File: src/rtl/foc_telemetry_buf.sv
// rtl/foc_telemetry_buf.sv - decimated multi-channel telemetry capture FIFO
// Show-ahead FIFO with stop-when-full or overwrite-oldest policy and a sticky overflow flag.
module foc_telemetry_buf #(
  parameter int N_CH    = 4,
  parameter int DW      = 16,
  parameter int DEPTH   = 16,
  parameter int DECIM_W = 8
) (
  input  logic                      clk_50m,
  input  logic                      rstn,
  input  logic                      sample_en,
  input  logic [N_CH*DW-1:0]        sample_data,
  input  logic                      cfg_enable,
  input  logic [DECIM_W-1:0]        cfg_decim,
  input  logic                      cfg_mode,
  input  logic                      clear,
  input  logic                      pop,
  output logic [N_CH*DW-1:0]        rd_data,
  output logic                      rd_valid,
  output logic [$clog2(DEPTH):0]    level,
  output logic                      full,
  output logic                      overflow
);

  localparam int AW = $clog2(DEPTH);
  localparam int LW = AW + 1;
  localparam logic [LW-1:0] DEPTH_L = LW'(DEPTH);

  logic [N_CH*DW-1:0] mem [DEPTH];
  logic [AW-1:0]      wr_ptr;
  logic [AW-1:0]      rd_ptr;
  logic [DECIM_W-1:0] cnt;

  logic capture;
  logic pop_ok;
  logic wr_en;
  logic rd_adv;
  logic drop;

  assign capture  = sample_en && cfg_enable && (cnt == '0);
  assign pop_ok   = pop && (level != '0);
  // A capture at full is only lost when neither a pop nor overwrite mode makes room.
  assign wr_en    = capture && (!full || pop_ok || cfg_mode);
  assign rd_adv   = pop_ok || (capture && full && cfg_mode);
  assign drop     = capture && full && !pop_ok;

  assign rd_data  = mem[rd_ptr];
  assign rd_valid = (level != '0);
  assign full     = (level == DEPTH_L);

  always_ff @(posedge clk_50m) begin
    if (wr_en && !clear) begin
      mem[wr_ptr] <= sample_data;
    end
  end

  always_ff @(posedge clk_50m or negedge rstn) begin
    if (!rstn) begin
      wr_ptr   <= '0;
      rd_ptr   <= '0;
      level    <= '0;
      cnt      <= '0;
      overflow <= 1'b0;
    end else if (clear) begin
      wr_ptr   <= '0;
      rd_ptr   <= '0;
      level    <= '0;
      cnt      <= '0;
      overflow <= 1'b0;
    end else begin
      if (!cfg_enable) begin
        cnt <= '0;
      end else if (sample_en) begin
        cnt <= (cnt == '0) ? cfg_decim : cnt - 1'b1;
      end

      if (wr_en) begin
        wr_ptr <= wr_ptr + 1'b1;
      end
      if (rd_adv) begin
        rd_ptr <= rd_ptr + 1'b1;
      end

      unique case ({wr_en, rd_adv})
        2'b10:   level <= level + 1'b1;
        2'b01:   level <= level - 1'b1;
        default: level <= level;
      endcase

      if (drop) begin
        overflow <= 1'b1;
      end
    end
  end

endmodule

File: config.mk
export PLATFORM = ihp-sg13g2
export DESIGN_NAME = foc_telemetry_buf
export DESIGN_NICKNAME = d
export VERILOG_FILES = /design/src/rtl/foc_telemetry_buf.sv
export SDC_FILE = /design/constraint.sdc
export NUM_CORES = 1
export LEC_CHECK = 0
export BUFFER_PORTS_ARGS = -buffer_cell sg13g2_buf_2
export CAP_MARGIN = 20
export CORE_MARGIN = 30
export CORE_UTILIZATION = 55
export CTS_CLUSTER_DIAMETER = 30
export DETAILED_ROUTE_END_ITERATION = 8
export MAX_ROUTING_LAYER = Metal4
export PLACE_DENSITY_LB_ADDON = 0.05
export SYNTH_ARGS = -nofsm -noshare
export SYNTH_HDL_FRONTEND = slang
export SYNTH_SLANG_ARGS = --single-unit
export TNS_END_PERCENT = 30
File: constraint.sdc
create_clock -name clk_50m -period 1.9 [get_ports clk_50m]
set_input_delay 0.095 -clock clk_50m [delete_from_list [all_inputs] [get_ports clk_50m]]
set_output_delay 0.095 -clock clk_50m [all_outputs]
set_load 0.1 [all_outputs]
**Word level (Yosys, flattened, before mapping)**

Memory sizes are Yosys's and may differ from the RTL's.
Cells that the tools add are included.

- Bits in writable memories: 1024
- Flip-flop bits (word level): 22
- Output and inout bits: 72
- Memories: 1

- Multiplexer cells: 14
- Reduce and logical (&&, ||, !) cells: 20
- Add/subtract/negate cells: 5
- Equal/unequal tests: 4

Memory list:

| memory | words | width | rd ports | clocked after Yosys merged registers in | write ports | RTL line | source |
|---|---|---|---|---|---|---|---|
| mem | 16 | 64 | 1 | 0 | 1 | 29 | `logic [N_CH*DW-1:0] mem [DEPTH];` |

Operators with widths:

| kind | count |
|---|---|
| $mux W8 | 4 |
| $mux W4 | 4 |
| $pmux W5 S2 | 1 |
| $add A4 B1 Y4 const B | 2 |
| $logic_and A1 B1 Y1 | 8 |
| $logic_not A8 Y1 | 1 |
| $sub A8 B1 Y8 const B | 1 |
| $reduce_bool A2 Y1 | 3 |
| $add A5 B1 Y5 const B | 1 |
| $eq A5 B5 Y1 const B | 1 |
| $mux W5 | 1 |
| $reduce_bool A5 Y1 | 1 |
| $sub A5 B1 Y5 const B | 1 |
| $mux W1 | 4 |
| $logic_not A1 Y1 | 3 |
| $logic_or A1 B1 Y1 | 3 |
| $ne A3 B2 Y1 const B | 1 |
| $reduce_bool A3 Y1 | 1 |
| $eq A2 B1 Y1 const B | 1 |
| $eq A2 B2 Y1 const B | 1 |

**Logic depth before layout (Yosys ltp)**

Gate-level depths: netlist of run 1.

- Depth in word-level cells: 8
- Mapped depth: 11
- Gate-level depth less buffers: 6

**Least setup slack after synthesis of run 1**

OpenSTA, ideal clock, no wires.

- Kind: register to register
- From: register level[0]
- To: memory mem[13][13] (netlist bit)
- Buffers on the path: 6
- Cell stages (with the launch flop): 12
- Required time: 1.778 ns
- Period minus slack after synthesis: 1.779 ns
- Slack: 0.121 ns
- Data arrival time: 1.657 ns
- Library setup time: 0.122 ns
- Cells stage by stage: dfrbpq_1 > buf_4 > or4_1 > buf_1 > nor3_2 > nor3_2 > buf_8 > and4_1 > buf_8 > buf_16 > buf_16 > mux2_1

- Cells in the longest elaborated chain, start to end: 8
- Elaborated cells on any way between the ends: 10

Ends and longest elaborated chain:

| item | RTL line | source |
|---|---|---|
| from (decl) | 20 | `output logic [$clog2(DEPTH):0] level,` |
| from (signal assigned) | 85 | `2'b10: level <= level + 1'b1;` |
| from (signal assigned) | 86 | `2'b01: level <= level - 1'b1;` |
| from (signal assigned) | 87 | `default: level <= level;` |
| $eq A5 B5 Y1 or $reduce_bool A5 Y1 (tied branches) | 49, 41 |  |
| $logic_not A1 Y1 or $logic_and A1 B1 Y1 (tied branches) | 43, 41 |  |
| $logic_or A1 B1 Y1 * (2 in a row) | 43 | `assign wr_en = capture && (!full \|\| pop_ok \|\| cfg_mode);` |
| $logic_and A1 B1 Y1 * | 43 |  |
| $logic_and A1 B1 Y1 * | 52 | `if (wr_en && !clear) begin` |
| $mux W1 * | 52 |  |
| $mux W1 (not written as such) * | 53 | `mem[wr_ptr] <= sample_data;` |
| to (decl) | 29 |  |

Mark *: on every way between the ends. The rest lies on a longest branch, timed or not.

**Final worst setup path of run 1**

- From: register level[2]
- To: memory mem[1][58] (netlist bit)

The elaborated chain is that of the path after synthesis.

==> results.yml, run 1 <==
status:
  status: "finished, violations left"
  violations: "max-fanout violations"
route:
  drt_iter0_drc: 1031
  antenna_left: 0
  drt-total-wl_um: 170000
  remaining_drc_errors: 0
  viasPerCell: 5.76
  via_count: 28096
  drt_pass1_iterations: 5
  drt-wirelength-per-cell_um: 34.9
floorplanning:
  coreArea_mm2: 0.162
  taps: 0
  die_height_um: 465
  initial_core_util: 0.556
  die_area_mm2: 0.216
  fp.dieW_um: 465
  io_pins: 151
  row_count: 106
clock_network:
  cts_tree: "built"
  clk_pin_slew_ps: 20
  worstSkewPairLatency_ps: 430
  cts_buffer_depth: 4
  ctsHtreeMaxLevel: 6
  cts_root_buf: "buf_16"
  cts.sinks: 1046
  numCtsBuffers: 371
power:
  p_per_area_mw_per_mm2: 742
  leakagePower_nw: 3800
  power.switching_w: 0.0179
  p_comb_frac: 0.169
  sw_frac_of_total: 0.198
  internal_power_w: 0.0726
  irDropWorstVdd_v: 0.0138
  p_clk_frac: 0.478
  power_frac_seq: 0.352
global_route:
  antenna_found_initial: 2
  grt_pass1_wl_um: 255000
  grt_overflow: 0
  grt_use_total: 0.139
  grt_pass1_vias: 31954
  grt_max_degree: 17
setup_path:
  critPathKind: "reg2reg"
  r2r_setup_slack_ps: 70
  cp-end-kind: "flip-flop"
  worstSetupStartpointType: "flip-flop"
  regToRegStartpoint: "level[2]"
  crit_path_max_fanout: 8
  arrival_ps: 2130
  worstPathRequired_ps: 2200
  crit_start: "level[2]"
place:
  place_congestion: 0.627
  io_buffers: 150
  hpwl_um: 121000
yosys:
  synth_top_area_share: 0.569
  ys_types: 34
  synth.ff_latch_count: 1046
  ys_warn_count: 1
  synth_most_common_cell: "dfrbpq_1"
  syn_area_mm2: 0.0900
  yosysTopAreaCell: "dfrbpq_1"
  ys_seq_area_frac: 0.569
  syn_avg_cell_area_um2: 31.1
  yosys-top-cells-area: "dfrbpq_1 (57%), mux2_1 (21%), mux4_1 (14%)"
  syn_inst: 2897
  ys.flop_type: "dfrbpq_1"
  synthTopCellsByCount: "dfrbpq_1 (1046), mux2_1 (1026), mux4_1 (320)"
timing:
  skew_ps: 10.3
  setup_viol: 0
  hold_slack_ps: 88.2
  period_share: 0.962
  tightest_slew_ps: 504
  drv_slew: 0
  fin_crit_ps: 1830
  grt_setup_unrepaired: "yes"
  maxSlewHeadroom: 0.799
  drv_fanout: 1
  timing.fmax_mhz: 547
  finalHoldViolCount: 0
layout:
  final_util: 0.754
  drive_above_1_share: 0.198
  nets: 4727
  areaGrowthSynthToFinish_pct: 35.7
flow_run:
  drv_cap: 0
hold_path:
  min-delay-start: "sample_data[20]"
  min_path_type: "in2reg"
==> cells by family after synthesis <==
family          share of synthesized area
other cells                     0.0000806
simple gates                      0.00965
buf+inv                            0.0737
compound gates                    0.00324
mux                                 0.342
xor+xnor                          0.00193
flops                               0.569
==> area by class of cell <==
type / count / area [um^2]
antenna: 2 / 10.9
clock buffer: 440 / 19100
clock inverter: 160 / 1080
fill: 5587 / 39800
inverter: 7 / 38.1
multi-input combinational: 1479 / 32100
sequential: 1046 / 51200
tie: 1024 / 7430
timing repair buffer: 719 / 11100
==> registers in the layout, summed over array words and instances, names as in the netlist <==
name / flops
rd_ptr: 4
overflow: 1
cnt: 8
mem: 1024
wr_ptr: 4
level: 5
==> repair_timing <==
action / CTS / global route
gates resized for setup: 105 / 38
hold buffers: 82 / 0
endpoints found under the hold margin: 537 / 0
pin swaps: 0 / 5
setup endpoints to repair: 114 / 650
setup buffers: 3 / 13
==> cell usage in the layout (no fill, tap or decap), drive strengths merged <==
cell type	count
dlygate4sd3	82
nand3b	1
a22oi	1
or4	2
and3	3
nand4	3
nand3	14
nand2	9
buf	1077
mux2	1026
and2	4
inv	167
nor4	2
nor2b	5
nor2	26
antennanp	2
xor2	7
o21ai	19
tiehi	1024
a21o	1
and4	5
xnor2	5
nand2b	4
dfrbpq	1046
a21oi	10
nor3	11
or3	1
mux4	320
==> worst paths after layout <==
path | endpoint | depth (start not counted)
hold reg to reg | overflow | 2
hold / removal | mem[0][20] | 3
setup / recovery | mem[1][58] | 10
setup reg to reg | mem[1][58] | 10
min in group asynchronous | level[2] | 2
max in group asynchronous | wr_ptr[3] | 3
==> metal layers <==
metal | vias up | global-route usage | routed length, um
Metal2 | 13182 | 0.249 | 94400
Metal1 | 14703 | - | -
Metal4 | 0 | 0.000808 | 1430
Metal5 | - | - | 0
Metal3 | 211 | 0.162 | 74200
==> per-stage QoR <==
step	power (W)	TNS, ps	std cells	cell area [um^2]	setup slack, ps
after global routing	0.0925	-2670	4877	122000	-56.9
after global placement	0.0469	-17.1	4177	99700	-3.59
after CTS	0.0907	-4.31	4863	122000	-4.31
final	0.0906	0	4877	122000	71.3
after detailed placement	0.0470	-1040	4178	99700	-48.3
after floorplan	0.0417	0	3920	97400	121
==> power by group through the flow <==
| stage | registers [W] | clock network [W] | logic, W |
|---|---|---|---|
| 2_1_floorplan | 0.0320 | 0 | 0.00967 |
| 3_3_place_gp | 0.0321 | 0 | 0.0149 |
| 3_5_place_dp | 0.0321 | 0 | 0.0149 |
| 4_1_cts | 0.0319 | 0.0434 | 0.0153 |
| 5_1_grt | 0.0320 | 0.0446 | 0.0159 |
| 6_report | 0.0319 | 0.0433 | 0.0153 |
==> critical path, stage by stage, from the launching register on <==
cell      delay [ps]
dfrbpq_1         240
or4_1            290
nor3_2           140
buf_8            110
nor3_2            50
buf_1             80
buf_1             70
nand3_1           50
buf_1            140
buf_1            290
mux2_1           230
Power figures use the tool's default switching activity.
==> run 2: changes to the inputs <==
--- a/config.mk
+++ b/config.mk
@@ -5,6 +5,7 @@
 export SDC_FILE = /design/constraint.sdc
 export NUM_CORES = 1
 export LEC_CHECK = 0
+export ABC_AREA = 1
 export BUFFER_PORTS_ARGS = -buffer_cell sg13g2_buf_2
 export CAP_MARGIN = 20
 export CORE_MARGIN = 30
==> run 2 against run 1 <==
Net effect:
- the run ends with max-fanout violations, negative setup slack unresolved
- final area grew 13%
- combinational power grew 9.8%
- clock power grew 3%
- total power grew 3.8%
- critical path type unchanged
- wire length grew 44%
- register-to-register slack lost 280 ps
- critical path depth grew 5
- via count grew 70%
- cell count grew 59%
- global-route usage grew 4.0 points
- first-iteration DRC count grew to 3.5 times the previous value
==> results.yml, run 2 <==
clock_network:
  cts.sinks: 1046
  cts_buffer_depth: 4
  numCtsBuffers: 378
  clk_pin_slew_ps: 20
  cts_root_buf: "buf_16"
  ctsHtreeMaxLevel: 6
  cts_tree: "built"
  worstSkewPairLatency_ps: 430
timing:
  setup_viol: 846
  grt_setup_unrepaired: "yes"
  fin_tns_setup_ps: -49470
  drv_fanout: 1
  maxSlewHeadroom: 0.839
  finalHoldViolCount: 0
  setup_ws_ps: -211
  tightest_slew_ps: 405
  fin_crit_ps: 2110
  drv_slew: 0
  timing.fmax_mhz: 474
  period_share: 1.11
  skew_ps: 12.9
power:
  leakagePower_nw: 3110
  total_power_w: 0.0940
  irDropWorstVdd_v: 0.0142
  p_per_area_mw_per_mm2: 681
global_route:
  antenna_found_initial: 0
  grt_max_degree: 17
  use_metal3: 0.202
  gr-usage-metal2: 0.324
  grt_use_metal4: 0.00501
  grt_pass1_wl_um: 336000
  grt_pass1_vias: 45460
  busiest_layer: "Metal2"
  grt_use_total: 0.179
  grt_overflow: 0
layout:
  antennaDiodeCount: 0
  final_area_mm2: 0.138
  final_util: 0.854
  largestRegisters: "mem (1024), cnt (8), level (5)"
  final_cell_mix: "o21ai_1 (1165), nand2_1 (1040), dfrbpq_1 (1040)"
  largest-register: "mem"
  drive_above_1_share: 0.203
  fill_cells: 4793
  largest_reg_flops: 1024
  nets: 7618
  areaGrowthSynthToFinish_pct: 53.7
  mostFrequentLayoutCell: "o21ai_1"
route:
  drt_iter0_drc: 3633
  drt_pass1_iterations: 6
  antenna_left: 0
  via_count: 47679
  viasPerCell: 6.14
  drt-total-wl_um: 244000
  drt-wirelength-per-cell_um: 31.5
  remaining_drc_errors: 0
hold_path:
  min_delay_path_depth: 4
  min_path_type: "in2reg"
  min_to: "mem[13][2]"
  min-delay-start: "sample_data[2]"
setup_path:
  worst_r2r_path_depth: 15
  worstSetupStartpointType: "flip-flop"
  worstPathRequired_ps: 2170
  regToRegStartpoint: "cnt[0]"
  r2r-end: "mem[10][46]"
  cp-end-kind: "flip-flop"
  arrival_ps: 2380
  crit_path_max_fanout: 5
  r2r_setup_slack_ps: -210
  critPathKind: "reg2reg"
floorplanning:
  coreArea_mm2: 0.162
  die_area_mm2: 0.216
  fp.dieW_um: 464
  die_height_um: 464
  row_count: 106
  io_pins: 151
  initial_core_util: 0.556
  taps: 0
yosys:
  syn_avg_cell_area_um2: 16.8
  syn_inst: 5349
  syn_area_mm2: 0.0899
  synthTopCellsByCount: "nand2_1 (1209), o21ai_1 (1165), dfrbpq_1 (1046)"
  yosysTopAreaCell: "dfrbpq_1"
  ys.flop_type: "dfrbpq_1"
  ys_types: 29
  synth.ff_latch_count: 1046
  synth_most_common_cell: "nand2_1"
  yosys-top-cells-area: "dfrbpq_1 (57%), o21ai_1 (12%), nand2_1 (9.8%)"
  ys_seq_area_frac: 0.570
  ys_warn_count: 1
  synth_top_area_share: 0.570
place:
  place_ws_ps: -315
  placed_area_mm2: 0.105
  io_buffers: 150
  place_congestion: 0.609
  hpwl_um: 147000
status:
  violations: "max-fanout violations, negative setup slack"
  status: "finished, violations left"
flow_run:
  drv_cap: 0
==> run 2: changes by cell type after synthesis, sizes merged, moves of 13 or more <==
cell    before   now
nand2        9  1214
o21ai       19  1165
mux2      1026    16
nand3       14   399
nand2b       4   362
mux4       320     0
a21oi       10   176
buf        364   505
inv          7   122
a22oi        1    93
nor2        26   113
a221oi       0    74
nor2b        5    18
==> run 2: worst max-delay path by stage <==
stage	start	endpoint	slack, ps	cells after the start
4_1_cts	cnt[1]	mem[1][50]	-160	17
3_3_place_gp	cnt[0]	mem[10][0]	-200	14
5_1_grt	cnt[1]	mem[10][46]	-400	15
6_report	cnt[0]	mem[10][46]	-210	15
3_5_place_dp	cnt[0]	mem[1][57]	-320	15
2_1_floorplan	rd_ptr[1]	rd_data[19]	-30	10
==> run 2: repair_timing <==
item,CTS,global route
resized for setup,680,359
hold buffers,86,0
setup endpoints to repair,1008,1099
pin swaps,92,17
endpoints found under the hold margin,234,0
setup buffers,92,66
==> run 2: cell families after synthesis <==
group | count (synthesis) | synth area share
and+or+nand+nor | 2134 | 0.189
AOI/OAI and AO/OA | 1519 | 0.160
DFF | 1046 | 0.570
buffers and inverters | 627 | 0.0761
muxes | 16 | 0.00323
xor gates and xnor gates | 6 | 0.000969
other | 1 | 0.0000808
==> run 2: report_power, final <==
group / internal, W / switching (W)
Sequential: 0.0322 / 0.000664
Clock: 0.0329 / 0.0115
Combinational: 0.00740 / 0.00936
Total: 0.0725 / 0.0215
==> run 2: per-layer routing <==
metal   vias to the layer above  part of all wire  wire (um)
Metal1                    22553                 -          -
Metal2                    22574              0.51     125000
Metal3                     2552              0.41      99700
Metal4                        0             0.080      19600
Metal5                        -                 0          0
==> run 2: stage by stage <==
| step | std cells | hold slack [ps] |
|---|---|---|
| after floorplan | 6372 | 192 |
| after global placement | 6928 | 274 |
| after detailed placement | 6929 | 277 |
| after CTS | 7710 | 21.5 |
| after global routing | 7763 | 50.2 |
| final | 7763 | 106 |
==> run 2: final cells by class <==
cell class,instances,area [um^2],share of cell area
clock inverter,156,1070,0.00775
tie,1024,7430,0.0538
multi-input combinational,3675,32500,0.236
inverter,122,704,0.00510
sequential,1046,51300,0.371
clock buffer,448,19400,0.140
timing repair buffer,1292,25800,0.187
==> run 2: critical path: stages, from the launching register on <==
cell and delay, ps:
dfrbpq_2 180, nor2_2 70, nand4_1 170, nor3_2 120, and2_1 120, nand3_1 150, buf_2 150, buf_8 90
nor4_2 160, buf_2 150, nand2_2 100, buf_16 140, buf_16 80, buf_16 80, buf_16 70, o21ai_1 130
==> run 3: changes to the inputs <==
--- a/config.mk
+++ b/config.mk
@@ -9,7 +9,7 @@
 export BUFFER_PORTS_ARGS = -buffer_cell sg13g2_buf_2
 export CAP_MARGIN = 20
 export CORE_MARGIN = 30
-export CORE_UTILIZATION = 55
+export CORE_UTILIZATION = 61
 export CTS_CLUSTER_DIAMETER = 30
 export DETAILED_ROUTE_END_ITERATION = 8
 export MAX_ROUTING_LAYER = Metal4
==> run 3 against run 2 <==
Net effect:
- the flow still finishes with violations (max-fanout violations, negative setup slack)
- clock power rose by 3%
- flip-flop and latch count did not move
- register-to-register slack got worse by 350 ps
- core utilization rose by 9.2 points
- combinational power rose by 9.5%
- clock-buffer cell count fell by 6
- critical path type unchanged
==> results.yml, run 3 (same netlist as run 2, synthesis figures left out) <==
flow_run:
  drv_cap: 0
floorplanning:
  row_count: 101
  taps: 0
  initial_core_util: 0.614
  coreArea_mm2: 0.146
  die_area_mm2: 0.197
  fp.dieW_um: 444
  die_height_um: 444
  io_pins: 151
timing:
  timing.fmax_mhz: 407
  drv_fanout: 1
  grt_setup_unrepaired: "yes"
  period_share: 1.29
  setup_viol: 1103
  skew_ps: 17.0
  maxSlewHeadroom: 0.850
  setup_ws_ps: -558
  fin_crit_ps: 2460
  tightest_slew_ps: 376
  drv_slew: 0
  hold_slack_ps: 86.3
  finalHoldViolCount: 0
layout:
  seq_area_mm2: 0.0513
  mostFrequentLayoutCell: "o21ai_1"
  drive_above_1_share: 0.205
  largest-register: "mem"
  multiInputGateArea_mm2: 0.0326
  nets: 7636
  largest_reg_flops: 1024
  final_util: 0.946
  fill_cells: 1946
  areaGrowthSynthToFinish_pct: 54.1
  final_cell_mix: "o21ai_1 (1165), dfrbpq_1 (1040), nand2_1 (1025)"
  largestRegisters: "mem (1024), cnt (8), level (5)"
  antennaDiodeCount: 0
clock_network:
  worstSkewPairLatency_ps: 440
  cts.sinks: 1046
  clk_pin_slew_ps: 20
  ctsHtreeMaxLevel: 6
  cts_buffer_depth: 4
  cts_tree: "built"
  cts_root_buf: "buf_16"
  numCtsBuffers: 369
hold_path:
  min_path_type: "in2reg"
status:
  violations: "max-fanout violations, negative setup slack"
  status: "finished, violations left"
global_route:
  grt_pass1_wl_um: 402000
  grt_pass1_vias: 49325
  grt_overflow: 0
  grt_use_total: 0.240
  antenna_found_initial: 0
  grt_max_degree: 17
place:
  hpwl_um: 145000
  place_congestion: 0.598
  io_buffers: 150
setup_path:
  worstSetupStartpointType: "flip-flop"
  cpPeakStageDelay_ps: 230
  crit_path_max_fanout: 8
  path_buf_inv: 8
  worstPathRequired_ps: 2140
  arrival_ps: 2700
  cp-end-kind: "flip-flop"
  cp_slowest_cell: "o21ai_1"
  worstPathCellList: "nor2_2, nand4_1, nor3_2, and2_1, nand3_1, buf_2, buf_8, buf_4, nor4_2, buf_1, nand2_2, buf_1, buf_2, buf_8, buf_4, o21ai_1"
  crit_family: "simple AND/OR/NAND/NOR gates"
  critPathKind: "reg2reg"
route:
  viasPerCell: 7.65
  via_count: 59545
  drt-wirelength-per-cell_um: 45.4
  drt-total-wl_um: 354000
  antenna_left: 0
  drt_pass1_iterations: 7
  remaining_drc_errors: 0
  drt_iter0_drc: 9398
power:
  irDropWorstVdd_v: 0.0311
  leakagePower_nw: 2470
  total_power_w: 0.0971
  p_per_area_mw_per_mm2: 701
==> run 3: changes by cell type in the layout (fill, tap and decap cells not counted), sizes merged <==
cell | previous run | this run
buf | 1654 | 1675
inv | 278 | 276
==> run 3: stage by stage <==
| step | cell area [um^2] | setup slack [ps] | TNS [ps] | cells |
|---|---|---|---|---|
| final | 139000 | -558 | -245160 | 7782 |
| after detailed placement | 104000 | -193 | -53100 | 6890 |
| after global placement | 104000 | -132 | -39600 | 6889 |
| after global routing | 139000 | -577 | -321080 | 7782 |
| after floorplan | 97300 | -34.7 | -69.5 | 6372 |
| after CTS | 132000 | -182 | -88420 | 7657 |
==> run 3: final cells by class <==
| type | count | area share |
|---|---|---|
| repair buffers | 1319 | 0.189 |
| tie cells | 1024 | 0.0537 |
| clock buffers | 442 | 0.139 |
| inverters | 122 | 0.00511 |
| multi-input cells | 3675 | 0.235 |
| flip-flops and latches | 1046 | 0.370 |
| clock inverters | 154 | 0.00782 |
==> run 3: worst paths after layout <==
kind | end | depth (start not counted) | startpoint | slack, ps
max in group asynchronous | rd_ptr[2] | 3 | rstn | 1170
min | mem[3][30] | 4 | sample_data[30] | 90
max | mem[14][48] | 16 | cnt[0] | -560
min in group asynchronous | level[2] | 2 | rstn | 320
min reg2reg | mem[9][51] | 2 | mem[9][51] | 280
max reg2reg | mem[14][48] | 16 | cnt[0] | -560
==> run 3: power breakdown <==
group | total (W) | switching (W) | internal [W]
clock network | 0.0456 | 0.0128 | 0.0327
registers | 0.0331 | 0.000878 | 0.0322
logic | 0.0184 | 0.0109 | 0.00756
total | 0.0971 | 0.0246 | 0.0725
==> run 3: layer usage <==
| layer | up-vias | wire length, um | global-route usage |
|---|---|---|---|
| Metal1 | 22582 | - | - |
| Metal2 | 28412 | 149000 | 0.446 |
| Metal3 | 8551 | 130000 | 0.241 |
| Metal4 | 0 | 73800 | 0.0314 |
| Metal5 | - | 0 | - |
==> run 3: what timing repair did <==
item,CTS,global route
hold endpoints to repair,175,0
hold buffers,86,0
setup buffers,87,133
setup endpoints to repair,1042,1105
gates resized for setup,643,556
pin swaps,86,48
==> run 3: tightest hold or removal path: cells and delay by family <==
| family | cells | cell delay, ps |
|---|---|---|
| buffers and inverters | 3 | 280 |
| AO/OA/AOI/OAI | 1 | 100 |
